===== src/rtl/uart_rx_fifo.sv =====
// uart_rx_fifo
// Oversampled UART receive path with a first-word-fall-through receive FIFO.
// Each bit is decided by a majority vote of three samples taken around mid-bit.
// Every completed frame is pushed with its parity and framing status. A break
// (all-zero character with a framing error) is flagged, and the receiver then
// waits for the line to return high. RTS is driven from the FIFO fill level
// with hysteresis.
//
// Ports
//   clk, reset          rising-edge clock, asynchronous active-high reset
//   baud_div            clk cycles per oversample tick (0 behaves as 1)
//   rx                  serial input, idle high
//   data_bit_num        00=5, 01=6, 10=7, 11=8 data bits
//   stop_bit_num        0=1 stop bit, 1=2 stop bits
//   parity_en/type      parity present / 0=even, 1=odd
//   rd_ready            consumer accepts the head entry
//   clear_ovr           clears the sticky overrun flag
//   rd_valid            FIFO non-empty
//   rd_data             head data; rd_parity_error and rd_framing_error are its flags
//   rx_done             1-cycle pulse for every completed frame (pushed or dropped)
//   break_det           1-cycle pulse when a break is detected
//   overrun             sticky: a frame was dropped because the FIFO was full
//   fifo_level          current entry count
//   rts_n               0 = peer may send
//   dbg_state           current receiver FSM state
//
// Read handshake: an entry transfers on every rising clk edge where
// rd_valid && rd_ready. rd_valid never depends on rd_ready. While rd_valid is
// high, the head entry is stable until it is popped.
module uart_rx_fifo #(
    parameter int OVERSAMPLE  = 16,
    parameter int FIFO_DEPTH  = 16,
    parameter int DIV_W       = 16,
    parameter int RTS_HIGH    = 12,
    parameter int RTS_LOW     = 8,
    parameter int SYNC_STAGES = 2
) (
    input  logic                               clk,
    input  logic                               reset,
    input  logic [DIV_W-1:0]                   baud_div,
    input  logic                               rx,
    input  logic [1:0]                         data_bit_num,
    input  logic                               stop_bit_num,
    input  logic                               parity_en,
    input  logic                               parity_type,
    input  logic                               rd_ready,
    input  logic                               clear_ovr,
    output logic                               rd_valid,
    output logic [7:0]                         rd_data,
    output logic                               rd_parity_error,
    output logic                               rd_framing_error,
    output logic                               rx_done,
    output logic                               break_det,
    output logic                               overrun,
    output logic [$clog2(FIFO_DEPTH+1)-1:0]    fifo_level,
    output logic                               rts_n,
    output logic [2:0]                         dbg_state
);

    localparam int LVL_W = $clog2(FIFO_DEPTH + 1);
    localparam int PTR_W = $clog2(FIFO_DEPTH);
    localparam int OS_W  = $clog2(OVERSAMPLE);
    localparam logic [OS_W-1:0] SMP_A   = OS_W'(OVERSAMPLE / 2 - 1);
    localparam logic [OS_W-1:0] SMP_B   = OS_W'(OVERSAMPLE / 2);
    localparam logic [OS_W-1:0] SMP_C   = OS_W'(OVERSAMPLE / 2 + 1);
    localparam logic [OS_W-1:0] OS_LAST = OS_W'(OVERSAMPLE - 1);

    typedef enum logic [2:0] {
        IDLE, START, DATA, PARITY, STOP1, STOP2, DONE, BREAK_WAIT
    } state_t;

    // ---------------- rx synchroniser ----------------
    logic [SYNC_STAGES-1:0] sync_q;
    logic                   rx_s;

    always_ff @(posedge clk or posedge reset) begin
        if (reset) sync_q <= '1;
        else       sync_q <= {sync_q[SYNC_STAGES-2:0], rx};
    end
    assign rx_s = sync_q[SYNC_STAGES-1];

    // ---------------- oversample tick ----------------
    // Down-counter; baud_div is only looked at when the counter reloads.
    logic [DIV_W-1:0] div_cnt_q, div_cnt_d, div_reload;
    logic             tick;

    assign div_reload = (baud_div == '0) ? '0 : baud_div - DIV_W'(1);
    assign tick       = (div_cnt_q == '0);
    assign div_cnt_d  = tick ? div_reload : div_cnt_q - DIV_W'(1);

    always_ff @(posedge clk or posedge reset) begin
        if (reset) div_cnt_q <= '0;
        else       div_cnt_q <= div_cnt_d;
    end

    // ---------------- receiver FSM ----------------
    state_t            state_q, state_d;
    logic [OS_W-1:0]   os_cnt_q, os_cnt_d;
    logic [2:0]        bit_cnt_q, bit_cnt_d;
    logic [7:0]        data_q, data_d;
    logic              par_err_q, par_err_d;
    logic              frm_err_q, frm_err_d;
    logic              par_bit_q, par_bit_d;
    logic [1:0]        vote_q, vote_d;
    logic [1:0]        nbits_q, nbits_d;
    logic              stop2_q, stop2_d;
    logic              pen_q, pen_d;
    logic              ptype_q, ptype_d;

    logic       active, mid, smp, is_break, push;
    logic [2:0] last_bit;

    assign active   = (state_q == START) || (state_q == DATA) || (state_q == PARITY) ||
                      (state_q == STOP1) || (state_q == STOP2);
    // Decision point: third vote sample; the first two were captured on earlier ticks.
    assign mid      = active && tick && (os_cnt_q == SMP_C);
    assign smp      = (vote_q[0] & vote_q[1]) | (vote_q[0] & rx_s) | (vote_q[1] & rx_s);
    assign last_bit = {1'b0, nbits_q} + 3'd4;
    assign is_break = (data_q == 8'h00) && !(pen_q && par_bit_q) && frm_err_q;
    assign push     = (state_q == DONE);

    always_comb begin
        state_d   = state_q;
        os_cnt_d  = os_cnt_q;
        bit_cnt_d = bit_cnt_q;
        data_d    = data_q;
        par_err_d = par_err_q;
        frm_err_d = frm_err_q;
        par_bit_d = par_bit_q;
        vote_d    = vote_q;
        nbits_d   = nbits_q;
        stop2_d   = stop2_q;
        pen_d     = pen_q;
        ptype_d   = ptype_q;

        if (active && tick) begin
            os_cnt_d = (os_cnt_q == OS_LAST) ? '0 : os_cnt_q + OS_W'(1);
            if (os_cnt_q == SMP_A) vote_d[0] = rx_s;
            if (os_cnt_q == SMP_B) vote_d[1] = rx_s;
        end

        unique case (state_q)
            IDLE: begin
                if (!rx_s) begin
                    state_d   = START;
                    os_cnt_d  = '0;
                    bit_cnt_d = '0;
                    data_d    = '0;
                    par_err_d = 1'b0;
                    frm_err_d = 1'b0;
                    par_bit_d = 1'b0;
                    nbits_d   = data_bit_num;
                    stop2_d   = stop_bit_num;
                    pen_d     = parity_en;
                    ptype_d   = parity_type;
                end
            end
            START: begin
                if (mid) state_d = smp ? IDLE : DATA;
            end
            DATA: begin
                if (mid) begin
                    data_d[bit_cnt_q] = smp;
                    if (bit_cnt_q == last_bit) state_d = pen_q ? PARITY : STOP1;
                    else                       bit_cnt_d = bit_cnt_q + 3'd1;
                end
            end
            PARITY: begin
                if (mid) begin
                    par_bit_d = smp;
                    par_err_d = ((^data_q) ^ smp) != ptype_q;
                    state_d   = STOP1;
                end
            end
            STOP1: begin
                if (mid) begin
                    if (!smp) frm_err_d = 1'b1;
                    state_d = stop2_q ? STOP2 : DONE;
                end
            end
            STOP2: begin
                if (mid) begin
                    if (!smp) frm_err_d = 1'b1;
                    state_d = DONE;
                end
            end
            DONE: begin
                state_d = is_break ? BREAK_WAIT : IDLE;
            end
            BREAK_WAIT: begin
                if (rx_s) state_d = IDLE;
            end
            default: state_d = IDLE;
        endcase
    end

    always_ff @(posedge clk or posedge reset) begin
        if (reset) begin
            state_q   <= IDLE;
            os_cnt_q  <= '0;
            bit_cnt_q <= '0;
            data_q    <= '0;
            par_err_q <= 1'b0;
            frm_err_q <= 1'b0;
            par_bit_q <= 1'b0;
            vote_q    <= '1;
            nbits_q   <= '0;
            stop2_q   <= 1'b0;
            pen_q     <= 1'b0;
            ptype_q   <= 1'b0;
        end else begin
            state_q   <= state_d;
            os_cnt_q  <= os_cnt_d;
            bit_cnt_q <= bit_cnt_d;
            data_q    <= data_d;
            par_err_q <= par_err_d;
            frm_err_q <= frm_err_d;
            par_bit_q <= par_bit_d;
            vote_q    <= vote_d;
            nbits_q   <= nbits_d;
            stop2_q   <= stop2_d;
            pen_q     <= pen_d;
            ptype_q   <= ptype_d;
        end
    end

    assign rx_done   = push;
    assign break_det = push && is_break;
    assign dbg_state = state_q;

    // ---------------- receive FIFO ----------------
    logic [9:0]       mem_q [FIFO_DEPTH];
    logic [PTR_W-1:0] wr_ptr_q, rd_ptr_q;
    logic [LVL_W-1:0] count_q, count_d;
    logic             full, pop, push_ok, drop;
    logic [9:0]       head;
    logic             overrun_q, rts_q;

    assign full     = (count_q == LVL_W'(FIFO_DEPTH));
    assign rd_valid = (count_q != '0);
    assign pop      = rd_valid && rd_ready;
    // When full, a pop in the same cycle frees the slot the push needs.
    assign push_ok  = push && (!full || pop);
    assign drop     = push && full && !pop;

    always_comb begin
        count_d = count_q;
        if (push_ok && !pop)      count_d = count_q + LVL_W'(1);
        else if (!push_ok && pop) count_d = count_q - LVL_W'(1);
    end

    always_ff @(posedge clk) begin
        if (push_ok) mem_q[wr_ptr_q] <= {data_q, par_err_q, frm_err_q};
    end

    always_ff @(posedge clk or posedge reset) begin
        if (reset) begin
            wr_ptr_q  <= '0;
            rd_ptr_q  <= '0;
            count_q   <= '0;
            overrun_q <= 1'b0;
            rts_q     <= 1'b0;
        end else begin
            if (push_ok) wr_ptr_q <= wr_ptr_q + PTR_W'(1);
            if (pop)     rd_ptr_q <= rd_ptr_q + PTR_W'(1);
            count_q <= count_d;
            // A new drop wins over a simultaneous clear.
            if (drop)           overrun_q <= 1'b1;
            else if (clear_ovr) overrun_q <= 1'b0;
            // Hysteresis on the registered level; holds between the thresholds.
            if (count_q >= LVL_W'(RTS_HIGH))     rts_q <= 1'b1;
            else if (count_q <= LVL_W'(RTS_LOW)) rts_q <= 1'b0;
        end
    end

    assign head             = mem_q[rd_ptr_q];
    assign rd_data          = rd_valid ? head[9:2] : 8'h00;
    assign rd_parity_error  = rd_valid & head[1];
    assign rd_framing_error = rd_valid & head[0];
    assign fifo_level       = count_q;
    assign overrun          = overrun_q;
    assign rts_n            = rts_q;

endmodule


===== config.mk =====
export PLATFORM = asap7
export DESIGN_NAME = uart_rx_fifo
export DESIGN_NICKNAME = d
export VERILOG_FILES = /design/src/rtl/uart_rx_fifo.sv
export SDC_FILE = /design/constraint.sdc
export NUM_CORES = 1
export LEC_CHECK = 0
export ABC_AREA = 1
export BUFFER_PORTS_ARGS = -buffer_cell BUFx2_ASAP7_75t_R
export CAP_MARGIN = 0
export CORE_MARGIN = 1
export CORE_UTILIZATION = 57
export CORNER = TC
export CTS_CLUSTER_DIAMETER = 30
export DETAILED_ROUTE_END_ITERATION = 7
export PLACE_DENSITY = 0.79
export REMOVE_ABC_BUFFERS = 1
export SYNTH_ARGS = -nofsm -noshare
export SYNTH_HDL_FRONTEND = slang
export SYNTH_SLANG_ARGS = --single-unit

===== constraint.sdc =====
# times in ps, capacitances in fF
create_clock -name clk -period 1062 [get_ports clk]
set_input_delay 53.1 -clock clk [delete_from_list [all_inputs] [get_ports clk]]
set_output_delay 53.1 -clock clk [all_outputs]
set_load 1 [all_outputs]

== Yosys cells after proc, flatten, opt, wreduce, memory -nomap -nowiden ==
Memories as Yosys holds them, arrays and structs flattened.
Cells that the tools add are included.
W data, S select, Z words.

* Flip-flop bits (word level): 61
* Memory bits (writable): 160
* Bits of input ports: 26
* Logic and storage cells: 157
* Memories: 1

* $add $sub $neg: 9
* Order comparisons: 4
* Eq/ne operators: 25
* Muxes and demuxes: 46
* Bitwise logic cells: 9
* Reduce and logical (&&, ||, !) cells: 43

{| class="wikitable"
|+ Memory list
! name !! words !! bits a word !! read ports !! clocked after memory_dff !! wr ports !! line !! text
|-
| mem_q || 16 || 10 || 1 || 0 || 1 || 232 || <nowiki>logic [9:0] mem_q [FIFO_DEPTH];</nowiki>
|}

{| class="wikitable"
|+ Operator list
! kind !! number
|-
| $mux W3 || 13
|-
| $logic_not A16 Y1 || 2
|-
| $mux W16 || 2
|-
| $sub A16 B1 Y16 const B || 2
|-
| $mux W8 || 3
|-
| $pmux W3 S8 || 1
|-
| $ne A2 B2 Y1 const B || 9
|-
| $mux W4 || 4
|-
| $pmux W8 S2 || 1
|-
| $logic_and A1 B1 Y1 || 13
|-
| $add A4 B1 Y4 const B || 3
|-
| $eq A3 B3 Y1 const B || 4
|-
| $eq A4 B4 Y1 const B || 3
|-
| $mux W1 || 12
|-
| $reduce_bool A2 Y1 || 6
|-
| $mux W5 || 2
|-
| $bwmux W8 || 1
|-
| $logic_not A8 Y1 || 1
|-
| $reduce_and A4 Y1 || 2
|-
| $reduce_and A8 Y1 || 1
|-
| $reduce_xor A8 Y1 || 1
|-
| $eq A3 B2 Y1 const B || 2
|-
| $pmux W1 S2 || 3
|-
| $pmux W3 S2 || 1
|-
| 27 further kinds || 44
|}

== Depth between registers and ports, before layout ==
Gate-level depths: netlist of run 1.

* Word-level depth: 9
* Mapped depth: 14
* Gate-level depth less buffers: 14

== Worst setup path before layout of run 1 ==
Ideal clock, no wire load.

* Path type: reg2reg
* Start point: reg count_q[2], in the netlist fifo_level[2]
* End point: reg count_q[3], in the netlist fifo_level[3]
* Setup time: 18.9 ps
* Data arrival time: 369.3 ps
* Data required time: 1043.1 ps
* Setup slack: 673.8 ps
* Stages on the path, launching flop included: 14
* Cell sequence: DFFASRHQNx1 -> NAND2x1 -> NOR2x1 -> NAND2x2 -> NAND2x1 -> INVx2 -> NOR2x2 -> INVx2 -> FAx1 -> FAx1 -> INVx1 -> AND3x1 -> AO21x1 -> XOR2x2

* Cells in the longest elaborated chain, start to end: 7
* Elaborated cells between the ends (all ways): 15
* Those cells by class: 2 x add/sub; 1 x eq/ne; 2 x mux; 10 x reduce/logical

{| class="wikitable"
|+ Ends and longest elaborated chain
! what !! line !! text
|-
| start: declaration || 234 || <nowiki>logic [LVL_W-1:0] count_q, count_d;</nowiki>
|-
| start signal: assignment || 266 || <nowiki>count_q <= count_d;</nowiki>
|-
| $reduce_bool A5 Y1 (*) || 240 || <nowiki>assign rd_valid = (count_q != '0);</nowiki>
|-
| named net rd_valid || 48 || <nowiki>output logic rd_valid,</nowiki>
|-
| $logic_and A1 B1 Y1 (*) || 241 || <nowiki>assign pop = rd_valid && rd_ready;</nowiki>
|-
| $logic_or A1 B1 Y1 || 243 || <nowiki>assign push_ok = push && (!full || pop);</nowiki>
|-
| $logic_and A1 B1 Y1 || 243 ||
|-
| $logic_not A1 Y1 || 249 || <nowiki>else if (!push_ok && pop) count_d = count_q - LVL_W'(1);</nowiki>
|-
| $logic_and A1 B1 Y1 || 249 ||
|-
| $reduce_bool A2 Y1 (no line) || -- ||
|}

The timed path passes the listed nets; every way through them passes the cells marked *. The select of a mux whose other input is x is not followed.
A chain may end at the register's enable or synchronous reset.

== Final worst setup path of run 1 ==
* Start point: reg rd_ptr_q[2]
* End point: out rd_data[5]

* Cells in the longest elaborated chain, start to end: 2

{| class="wikitable"
|+ Ends and longest elaborated chain
! what !! line !! text
|-
| start: declaration || 233 || <nowiki>logic [PTR_W-1:0] wr_ptr_q, rd_ptr_q;</nowiki>
|-
| start signal: assignment || 265 || <nowiki>if (pop) rd_ptr_q <= rd_ptr_q + PTR_W'(1);</nowiki>
|-
| $mem_v2 Z16 W10 || -- ||
|-
| $mux W8 || 277 || <nowiki>assign rd_data = rd_valid ? head[9:2] : 8'h00;</nowiki>
|-
| end: declaration || 49 || <nowiki>output logic [7:0] rd_data,</nowiki>
|}

Every way passes these cells.

==> summary.md, run 1 <==
| Metric | Value |
|---|---|
| Total GRT Usage | `0.1024` |
| Warnings from Yosys | `1` |
| Residual DRC count | `0` |
| Largest net degree at the start of global routing | `83` |
| Area Overhead vs Synth | `6.983%` |
| # nets final | `1379` |
| Max Fclk | `1819 MHz` |
| Combinational fraction of design power | `0.347` |
| Total Wirelength | `3103 um` |
| Setup Crit Path Kind | `flop to output port` |
| Worst Path Arrival | `497 ps` |
| PortBufs | `48` |
| Io pins | `49` |
| GRT overflow | `0` |
| Vias in the first global route | `10132` |
| Clock latency at the later pin of the worst-skew pair | `98 ps` |
| 1st-pass router iterations | `4` |
| Pwr Total | `0.6910 mW` |
| Area of the multi-input gates | `85.92 sq um` |
| WP data required | `1009 ps` |
| Seq/Total Area, Yosys | `0.4178` |
| CP max FO | `23` |
| Chip width | `19.12 um` |
| Biggest area contributors in the synthesized netlist | `DFFHQNx1 (28%), DFFASRHQNx1 (14%), AO21x1 (13%)` |
| Worst clock skew | `5.262 ps` |
| Reg power frac | `0.361` |
| DR vias/cell | `7.488` |
| # fillers | `1503` |
| Total number of vias | `11210` |
| Setup TNS | `0 ps` |
| Slew @ Worst Pin | `221.5 ps` |
| H-tree depth | `1` |
| ANT nets after route | `0` |
| Pint | `0.4668 mW` |
| Mapped Cells | `1262` |
| RSZ-0062 raised after global routing | `false` |
| Clock root buffer | `BUFx4` |
| Max-slew headroom | `0.3077` |
| Die area | `365.5 sq um` |
| FP Rows | `63` |
| Routed len/inst | `2.073 um` |
| HPWL Detailed | `1971 um` |
| Share of layout cells above drive strength 1 | `0.2655` |
| Core ar. | `290.3 sq um` |
| R2R cell count | `12` |
| Period utilization | `0.5178` |
| CTS Buffer Depth | `3` |
| Power per cell area | `3867 nW/um^2` |
| Synth async-reset ratio | `0.2760` |
| Leakage power | `161.5 nW` |
| Setup bufs post-CTS | `0` |
| Final Hold Fails | `0` |
| Non-Filler Instances | `1497` |
| Design area | `178.7 sq um` |
| Starting Density | `0.5754` |
| Total of max-cap violations | `0` |
| Dpl cells | `1415` |
| Total CTS buffers | `26` |
| Global-route wire length before repair | `4987 um` |
| Placed cell area | `169.5 sq um` |
| Storage cell area | `69.78 sq um` |
| Status | `finished clean` |
| Avg Cell Area, Syn | `0.1324 sq um` |
| Post-Route Utilization | `0.6156` |
| CP endpoint kind | `output port` |
| Pins Over Slew Limit | `0` |
| RD Place Congestion | `0.5530` |
| Main flop type after synthesis | `DFFHQNx1` |
| #FFs+latches synth | `221` |
| Clock power share | `0.292` |
| Cell variety after synth | `39` |
| CTS tree | `done` |
| Setup-failing EPs final | `0` |
| Post-layout min period | `549.9 ps` |
| Clock slew at reported path FFs | `16 ps` |
| Area leader, netlist | `DFFHQNx1` |
| # clock sinks | `221` |
| Min-Delay Path Class | `primary input to asynchronous set/reset pin` |
| Max IR drop VDD | `2.164 mV` |
| CTS Hold Buffers Added | `33` |
| CP Launch Type | `flop` |
| Psw | `0.2240 mW` |
| 1st-iter DRT viols | `239` |
| Share of the synthesized area in the top cell type | `0.2793` |
| Antenna cells | `0` |
| Mapped cell area | `167.0 sq um` |
| Post-CTS sizing | `0` |
| Sw Share | `0.3241` |
| Die span in y | `19.12 um` |
final timing paths:
kind,startpoint,end,slack (ps)
worst min-delay path,reset,overrun$_DFFE_PP0P_,0.2
worst max-delay path,rd_ptr_q[2]$_DFFE_PP0P_,rd_data[5],512
max in group asynchronous,reset,sync_q[0]$_DFF_PP1_,957
worst max register to register,dbg_state[2]$_DFFE_PP0P_,fifo_level[3]$_DFFE_PP0P_,582
min in group clk,rx,sync_q[0]$_DFF_PP1_,6
worst min register to register,sync_q[0]$_DFF_PP1_,sync_q[1]$_DFF_PP1_,47
layout by cell type, fill, tap and decap left out, types with 9 or more instances in the layout:
master	netlist	layout
NAND2x1	220	220
TIEHIx1	1	61
NAND3x1	9	9
OR3x1	20	20
OAI21x1	38	38
OR4x1	10	10
OA21x2	155	155
AOI21x1	15	15
AND2x2	19	19
DFFHQNx1	160	160
AND3x1	15	15
AO21x1	257	257
XOR2x2	25	25
DFFASRHQNx1	61	61
BUFx8	0	23
INVx1	66	65
NOR2x1	55	55
BUFx2	49	92
logic make-up after synthesis:
group	after synthesis	share of synthesized area
simple gates	368	0.2046
xor+xnor	29	0.02785
other cells	1	0.0002619
flops	221	0.4178
compound gates	480	0.2787
fa+ha+maj	3	0.003230
buf+inv	160	0.06756
critical path, stage by stage, from the launching register on:
cell and delay, ps:
DFFASRHQNx1 136, INVx1 134, AO21x1 48, AO21x1 29, AOI21x1 16, BUFx2 25
layer usage:
layer  wire [um]  GRT usage  vias up
M7             0          0        -
M6             0          0        0
M5            74    0.01698        0
M4           280    0.01634       75
M3          1548     0.2144      603
M2          1200     0.2486     6203
M1             -          -     4329
Yosys cell counts, types with 4 or more instances:
cell type	instances
OAI22x1	8
OA21x2	155
NOR3x1	4
AOI21x1	15
AO21x1	257
BUFx2	49
INVx2	6
NAND2x2	4
XNOR2x2	4
NAND2x1	220
BUFx6f	18
BUFx3	19
DFFASRHQNx1	61
OAI21x1	38
NAND3x1	9
NOR2x2	4
OR3x1	20
OR4x1	10
DFFHQNx1	160
AND2x2	19
AND3x1	15
INVx1	66
XOR2x2	25
NOR2x1	55
power groups by stage:
stage	Clock (mW)	Sequential [mW]	Combinational [mW]
6_report	0.202	0.250	0.240
3_3_place_gp	0	0.256	0.235
3_5_place_dp	0	0.257	0.237
2_1_floorplan	0	0.270	0.174
4_1_cts	0.203	0.249	0.239
5_1_grt	0.211	0.250	0.250
layout make-up:
cell class / count / share of cell area
Multi-Input combinational cell: 880 / 0.4808
Sequential cell: 221 / 0.3905
Clock buffer: 46 / 0.03712
Timing Repair Buffer: 88 / 0.03672
Tap cell: 126 / 0.02056
Inverter: 73 / 0.01868
Tie cell: 61 / 0.01493
Clock inverter: 2 / 0.0006527
stage by stage:
stage	worst slack, ps	hold WS (ps)
global placement	600.1	47.48
detailed placement	592.0	48.06
finish	512.1	0.2297
CTS	511.8	0.4412
global route	492.2	0.9300
floorplan	307.8	42.72
flip-flops by register name, indices dropped and copies added (netlist names):
| signal | count |
|---|---|
| os_cnt_q | 4 |
| overrun | 1 |
| par_bit_q | 1 |
| vote_q | 2 |
| mem_q | 160 |
| nbits_q | 2 |
| rts_n | 1 |
| pen_q | 1 |
| data_q | 8 |
| bit_cnt_q | 3 |
| fifo_level | 5 |
| wr_ptr_q | 4 |
| par_err_q | 1 |
| sync_q | 2 |
| rd_ptr_q | 4 |
| frm_err_q | 1 |
| div_cnt_q | 16 |
| dbg_state | 3 |
| stop2_q | 1 |
| ptype_q | 1 |
Note: power is estimated with default switching activity, not from simulation.
==> run 2, diff against run 1 <==
--- a/config.mk
+++ b/config.mk
@@ -5,15 +5,15 @@
 export SDC_FILE = /design/constraint.sdc
 export NUM_CORES = 1
 export LEC_CHECK = 0
-export ABC_AREA = 1
+export ABC_AREA = 0
 export BUFFER_PORTS_ARGS = -buffer_cell BUFx2_ASAP7_75t_R
 export CAP_MARGIN = 0
 export CORE_MARGIN = 1
-export CORE_UTILIZATION = 57
+export CORE_UTILIZATION = 56
 export CORNER = TC
 export CTS_CLUSTER_DIAMETER = 30
 export DETAILED_ROUTE_END_ITERATION = 7
-export PLACE_DENSITY = 0.79
+export PLACE_DENSITY = 0.8
 export REMOVE_ABC_BUFFERS = 1
 export SYNTH_ARGS = -nofsm -noshare
 export SYNTH_HDL_FRONTEND = slang
==> constraint.sdc (replaced) <==
# times in ps, capacitances in fF
create_clock -name clk -period 470 [get_ports clk]
set_input_delay 23.5 -clock clk [delete_from_list [all_inputs] [get_ports clk]]
set_output_delay 23.5 -clock clk [all_outputs]
set_load 1 [all_outputs]
==> summary.md, run 2 <==
| Metric | Value |
|---|---|
| Worst Setup SP | `rd_ptr_q[0]$_DFFE_PP0P_` |
| Clock slew at reported path FFs | `17 ps (about the same)` |
| Synth cell count leaders | `NAND2x1 (174), DFFHQNx1 (160), INVx1 (125), AND3x1 (120), OA21x2 (110)` |
| Combinational fraction of design power | `0.430 (+0.083)` |
| Sw Share | `0.3381 (+0.01398)` |
| CP max FO | `21 (-8.7%)` |
| Reg power frac | `0.365 (+0.004)` |
| Core ar. | `299.5 sq um (+3.2%)` |
| # nets final | `1486 (+7.8%)` |
| Chip width | `19.37 um (+1.3%)` |
| GRT overflow | `0 (unchanged)` |
| Pins Over Slew Limit | `0 (unchanged)` |
| PnR worst setup slack | `28.15 ps (-484.0 ps)` |
| Main flop type after synthesis | `DFFHQNx1` |
| Placed cell area | `174.6 sq um (+3.0%)` |
| Share of the synthesized area in the top cell type | `0.2761 (-0.003277)` |
| Largest net degree at the start of global routing | `43 (-48%)` |
| Biggest area contributors in the synthesized netlist | `DFFHQNx1 (28%), DFFASRHQNx1 (14%), NAND2x1 (9.0%)` |
| Complex-gate fraction of the synthesized area | `0.2369 (-0.04183)` |
| Worst clock skew | `7.843 ps (+2.581 ps)` |
| #FFs+latches synth | `221 (unchanged)` |
| Slew @ Worst Pin | `191.9 ps (-29.65 ps)` |
| Post-layout min period | `441.8 ps` |
| Post-synthesis simple-gate area fraction | `0.2364 (+0.03176)` |
| Largest stage delay on the critical path | `60 ps (-76 ps)` |
| Final Hold Fails | `0 (unchanged)` |
| Largest register FFs | `160 (unchanged)` |
| Power per cell area | `12730 nW/um^2 (+230%)` |
| 1st-iter DRT viols | `382 (+60%)` |
| PortBufs | `48 (unchanged)` |
| Max IR drop VDD | `3.248 mV (+50%)` |
| Total Wirelength | `3402 um (+9.6%)` |
| Area Overhead vs Synth | `11.48%` |
| Total GRT Usage | `0.1106 (+0.008201)` |
| ANT nets after route | `0 (unchanged)` |
| Min-Delay Path Class | `primary input to flop` |
| Dpl ws | `47.01 ps (-545.0 ps)` |
| Largest registers | `mem_q: 160 flops, div_cnt_q: 16 flops, data_q: 8 flops` |
| Hold Worst Slack | `3.463 ps (+3.233 ps)` |
| Starting Density | `0.5643 (-0.01119)` |
| RD Place Congestion | `0.5732 (+3.7%)` |
| Fraction of synthesized cell area in xor and xnor cells | `0.03511 (+0.007265)` |
| Clock power share | `0.205 (-0.087)` |
| Commonest non-fill, non-tap cells in the layout | `NAND2x1 (174), DFFHQNx1 (160), BUFx2 (136)` |
| Post-CTS sizing | `0 (unchanged)` |
| Seq/Total Area, Yosys | `0.4129 (-0.004901)` |
| WP data required | `447 ps (-562 ps)` |
| Worst R2R Start | `dbg_state[0]$_DFFE_PP0P_` |
| Pint | `1.587 mW (+240%)` |
| Area leader, netlist | `DFFHQNx1` |
| Period utilization | `0.9401` |
| Design area | `188.4 sq um (+5.4%)` |
| Largest reg by FF count | `mem_q` |
| Die span in y | `19.37 um (+1.3%)` |
| FP Rows | `64 (+1.6%)` |
| Warnings from Yosys | `1 (unchanged)` |
| Io pins | `49 (unchanged)` |
| CTS tree | `done` |
| Total CTS buffers | `26 (unchanged)` |
| Psw | `0.8107 mW (+260%)` |
| Post-synthesis adder-cell area fraction | `0.003192 (-0.00003789)` |
| Pwr Total | `2.398 mW (+250%)` |
| Cell variety after synth | `33 (-15%)` |
| Die area | `375.3 sq um (+2.7%)` |
| Mapped Cells | `1304 (+3.3%)` |
| Setup-failing EPs final | `0 (unchanged)` |
| Avg Cell Area, Syn | `0.1296 sq um (-2.1%)` |
| CP Launch Type | `flop` |
| CTS Buffer Depth | `3 (unchanged)` |
| DR vias/cell | `7.538 (+0.66%)` |
| H-tree depth | `1 (unchanged)` |
| Residual DRC count | `0 (unchanged)` |
| 1st-pass router iterations | `4 (unchanged)` |
| Max-slew headroom | `0.4003 (+0.09264)` |
| Clock root buffer | `BUFx4` |
| Crit-path cells | `INVx1, BUFx3, OA211x2, OR3x1, AND3x1, OA21x2, BUFx2` |
| Critical-path top delay cell | `DFFASRHQNx1` |
| Setup Crit Path Kind | `flop to output port` |
| Top-count cell post-synth | `NAND2x1` |
| Total number of vias | `12106 (+8.0%)` |
| CP endpoint kind | `output port` |
| Global-route wire length before repair | `5373 um (+7.7%)` |
| # clock sinks | `221 (unchanged)` |
| Max Fclk | `2263 MHz` |
| Routed len/inst | `2.118 um (+2.2%)` |
| Synth async-reset ratio | `0.2760 (unchanged)` |
| Total of max-cap violations | `0 (unchanged)` |
| Antenna cells | `0 (unchanged)` |
| HPWL Detailed | `2237 um (+13%)` |
| Share of layout cells above drive strength 1 | `0.3369 (+0.07144)` |
| Leakage power | `167.4 nW (+3.7%)` |
| HP Start | `parity_en` |
| Mapped cell area | `169.0 sq um (+1.2%)` |
| Commonest non-fill, non-tap cell in the layout | `NAND2x1` |
| RSZ-0062 raised after global routing | `false` |
| Status | `finished clean` |
| Largest family of logic cells by synthesized area | `compound AO/OA/AOI/OAI gates` |
| Clock latency at the later pin of the worst-skew pair | `98 ps (about the same)` |
| Vias in the first global route | `10741 (+6.0%)` |
| Worst Path Arrival | `418 ps (-78 ps)` |
## run 2: stage by stage
step             util  std cells  TNS, ps
2_1_floorplan       -       1265    -3674
3_3_place_gp   0.5830       1472        0
3_5_place_dp   0.5830       1472        0
4_1_cts        0.6290       1606        0
5_1_grt        0.6290       1606        0
6_report       0.6290       1606        0
## run 2: power by group through the flow
stage	Clock (mW)	Combinational [mW]	Sequential [mW]
floorplan	0	0.724	0.952
global placement	0	0.979	0.899
detailed placement	0	0.988	0.901
CTS	0.493	1.02	0.875
global route	0.513	1.07	0.881
finish	0.493	1.03	0.875
## run 2: path summary, 6_finish.rpt
kind | endpoint | slack [ps] | cells after the start
setup / recovery | rd_data[7] | 28 | 7
hold / removal | pen_q$_DFFE_PP0P_ | 3 | 5
setup reg to reg | mem_q[0][0]$_DFFE_PP_ | 37 | 7
hold reg to reg | sync_q[1]$_DFF_PP1_ | 48 | 1
max in group asynchronous | data_q[4]$_DFFE_PP0P_ | 348 | 6
min in group asynchronous | nbits_q[0]$_DFFE_PP0P_ | 13 | 5
## run 2: area by class of cell
cell class,count,area [sq um]
Sequential cell,221,69.78
Tie cell,61,2.668
Clock inverter,1,0.07290
Inverter,125,5.482
Fill cell,1492,111.1
Multi-Input combinational cell,858,86.46
Clock buffer,47,7.348
Tap cell,128,3.732
Timing Repair Buffer,165,12.87
## run 2: cells by family (layout without fill, tap and decap cells)
logic type / after synthesis / in the layout
other: 1 / 61
AND/OR/NAND/NOR: 448 / 448
flip-flops: 221 / 221
buffers and inverters: 224 / 338
adder cells (fa/ha/maj): 3 / 3
XOR/XNOR: 37 / 37
AO/OA/AOI/OAI: 370 / 370
## run 2: critical path, delay by kind of cell (launching register included)
kind	cells	cell delay, ps
buf+inv	3	121
flops	1	60
simple gates	2	53
compound gates	2	77
## run 2: what timing repair did
action	in CTS	in global routing
hold buffers	83	0
setup buffers	3	0
setup endpoints to repair	3	0
endpoints found under the hold margin	64	0
## run 2: metal layers
layer  routed length (um)  track usage  share of wire  up-vias
M7                      0            0              0        -
M6                      0            0              0        0
M5                     71      0.01767          0.021        0
M4                    349      0.01755           0.10       74
M3                   1740       0.2346           0.51      658
M2                   1240       0.2659           0.36     6715
M1                      -            -              -     4659
==> run 3, diff against run 2 <==
--- a/config.mk
+++ b/config.mk
@@ -7,13 +7,12 @@
 export LEC_CHECK = 0
 export ABC_AREA = 0
 export BUFFER_PORTS_ARGS = -buffer_cell BUFx2_ASAP7_75t_R
-export CAP_MARGIN = 0
+export CAP_MARGIN = 20
 export CORE_MARGIN = 1
-export CORE_UTILIZATION = 56
+export CORE_UTILIZATION = 55
 export CORNER = TC
-export CTS_CLUSTER_DIAMETER = 30
 export DETAILED_ROUTE_END_ITERATION = 7
-export PLACE_DENSITY = 0.8
+export PLACE_DENSITY = 0.79
 export REMOVE_ABC_BUFFERS = 1
 export SYNTH_ARGS = -nofsm -noshare
 export SYNTH_HDL_FRONTEND = slang
==> summary.md, run 3 (synthesized netlist as in run 2, its figures left out) <==
| Metric | Value |
|---|---|
| CP Launch Type | `flop` |
| Max-slew headroom | `0.4172 (+0.01692)` |
| Area Overhead vs Synth | `10.45%` |
| Setup Crit Path Kind | `flop to output port` |
| CP endpoint kind | `output port` |
| Period utilization | `0.9569 (+0.01683)` |
| H-tree depth | `1 (unchanged)` |
| DR vias/cell | `7.480 (-0.77%)` |
| PortBufs | `48 (unchanged)` |
| Setup bufs post-CTS | `0 (-3)` |
| Starting Density | `0.5590 (-0.005224)` |
| GRT overflow | `0 (unchanged)` |
| Largest register FFs | `160 (unchanged)` |
| Status | `finished clean` |
| CTS tree | `done` |
| Chip width | `19.53 um (+0.81%)` |
| CP max FO | `107 (+410%)` |
| Residual DRC count | `0 (unchanged)` |
| Clock slew at reported path FFs | `16 ps (about the same)` |
| CTS Hold Buffers Added | `86 (+3.6%)` |
| Routed len/inst | `2.096 um (-1.1%)` |
| ANT nets after route | `0 (unchanged)` |
| Cell mode on critical path | `OA211x2` |
| Power per cell area | `12440 nW/um^2 (-2.2%)` |
| Vias in the first global route | `10715 (-0.24%)` |
| Final Hold Fails | `0 (unchanged)` |
| Worst Path Arrival | `426 ps (+8 ps)` |
| Global-route wire length before repair | `5325 um (-0.89%)` |
| Total GRT Usage | `0.1051 (-0.005418)` |
| Die span in y | `19.53 um (+0.81%)` |
| RD Place Congestion | `0.5628 (-1.8%)` |
| Commonest non-fill, non-tap cells in the layout | `NAND2x1 (174), DFFHQNx1 (160), BUFx2 (143)` |
| Share of layout cells above drive strength 1 | `0.3331 (-0.003835)` |
| Clock latency at the later pin of the worst-skew pair | `99 ps (about the same)` |
| HPWL Detailed | `2230 um (-0.30%)` |
| WP data required | `447 ps (about the same)` |
| Largest net degree at the start of global routing | `108 (+150%)` |
| 1st-pass router iterations | `4 (unchanged)` |
| 1st-iter DRT viols | `391 (+2.4%)` |
| Largest stage delay on the critical path | `71 ps (+11 ps)` |
| Post-layout min period | `449.8 ps (+7.911 ps)` |
| Largest registers | `mem_q: 160 flops, div_cnt_q: 16 flops, data_q: 8 flops` |
| Total CTS buffers | `27 (+3.8%)` |
| Worst clock skew | `7.971 ps (+0.1278 ps)` |
| Clock root buffer | `BUFx4` |
| Max Fclk | `2223 MHz (-1.8%)` |
| Post-Route Utilization | `0.6174 (-0.01161)` |
| Antenna cells | `0 (unchanged)` |
| # nets final | `1479 (-0.47%)` |
| # clock sinks | `221 (unchanged)` |
| Core ar. | `302.3 sq um (+0.93%)` |
| Io pins | `49 (unchanged)` |
| PnR worst setup slack | `20.24 ps (-7.911 ps)` |
| Max IR drop VDD | `4.002 mV (+23%)` |
| Post-CTS sizing | `0 (unchanged)` |
| Min-Delay Path Class | `primary input to flop` |
| Die area | `381.4 sq um (+1.6%)` |
| Pins Over Slew Limit | `0 (unchanged)` |
| Setup-failing EPs final | `0 (unchanged)` |
| Critical-path top delay cell | `DFFASRHQNx1` |
| CTS Buffer Depth | `3 (unchanged)` |
| RSZ-0062 raised after global routing | `false` |
| Total Wirelength | `3351 um (-1.5%)` |
| Total of max-cap violations | `0 (unchanged)` |
| Leakage power | `164.6 nW (-1.7%)` |
| Slew @ Worst Pin | `186.5 ps (-5.414 ps)` |
| Crit-path cells | `BUFx10, OA211x2, OR3x1, OA211x2, OA21x2, BUFx2` |
| Largest reg by FF count | `mem_q` |
| Pwr Total | `2.322 mW (-3.2%)` |
| FP Rows | `64 (unchanged)` |
| Total number of vias | `11960 (-1.2%)` |
| Dpl ws | `59.45 ps (+12.44 ps)` |
| Commonest non-fill, non-tap cell in the layout | `NAND2x1` |
run 3: changes by cell type in the layout (fill, tap and decap cells not counted), sizes merged:
| cell | delta |
|---|---|
| BUF | -10 |
| INV | +3 |
run 3: worst paths after layout:
path                                           from                 endpoint  slack [ps]  cells past startpoint
max in group asynchronous                     reset        rts_n$_DFFE_PP0P_         366                      8
min reg2reg                     sync_q[0]$_DFF_PP1_      sync_q[1]$_DFF_PP1_          43                      1
min in group asynchronous                     reset      sync_q[1]$_DFF_PP1_          15                      7
min                                        rd_ready  rd_ptr_q[0]$_DFFE_PP0P_           4                      5
max                         rd_ptr_q[1]$_DFFE_PP0P_         rd_framing_error          20                      6
max reg2reg                dbg_state[0]$_DFFE_PP0P_    mem_q[8][9]$_DFFE_PP_          56                      7
run 3: metal layers:
metal / track usage / up-vias / wire length, um
M1: - / 4645 / -
M2: 0.2482 / 6573 / 1215
M3: 0.2238 / 681 / 1710
M4: 0.01730 / 61 / 343
M5: 0.01966 / 0 / 82
M6: 0 / 0 / 0
M7: 0 / - / 0
run 3: final cells by class:
cell class | instances | area [sq um]
clock inverter | 4 | 0.2916
tie | 61 | 2.668
multi-input combinational | 858 | 86.46
clock buffer | 45 | 6.299
fill | 1512 | 115.7
timing repair buffer | 157 | 11.96
sequential | 221 | 69.78
tap | 128 | 3.732
inverter | 125 | 5.482
run 3: power by group:
part           switching (mW)  internal (mW)
clock network           0.201          0.245
logic                   0.489          0.512
registers               0.111          0.764
total                   0.802           1.52
run 3: through the flow:
step | hold slack [ps] | std cells | area (sq um) | TNS, ps
after floorplan | 13.12 | 1265 | 164.4 | -3674
after global placement | 28.98 | 1464 | 173.8 | 0
after detailed placement | 28.98 | 1464 | 173.8 | 0
after CTS | 0.1143 | 1599 | 186.7 | 0
after global routing | 0.4263 | 1599 | 186.7 | 0
final | 4.485 | 1599 | 186.7 | 0
run 3: worst max-delay path, delay by kind of cell (launching register included):
| kind | cells | cell delay, ps |
|---|---|---|
| and+or+nand+nor | 1 | 29 |
| DFF | 1 | 71 |
| AOI/OAI and AO/OA | 3 | 123 |
| buffers and inverters | 2 | 69 |
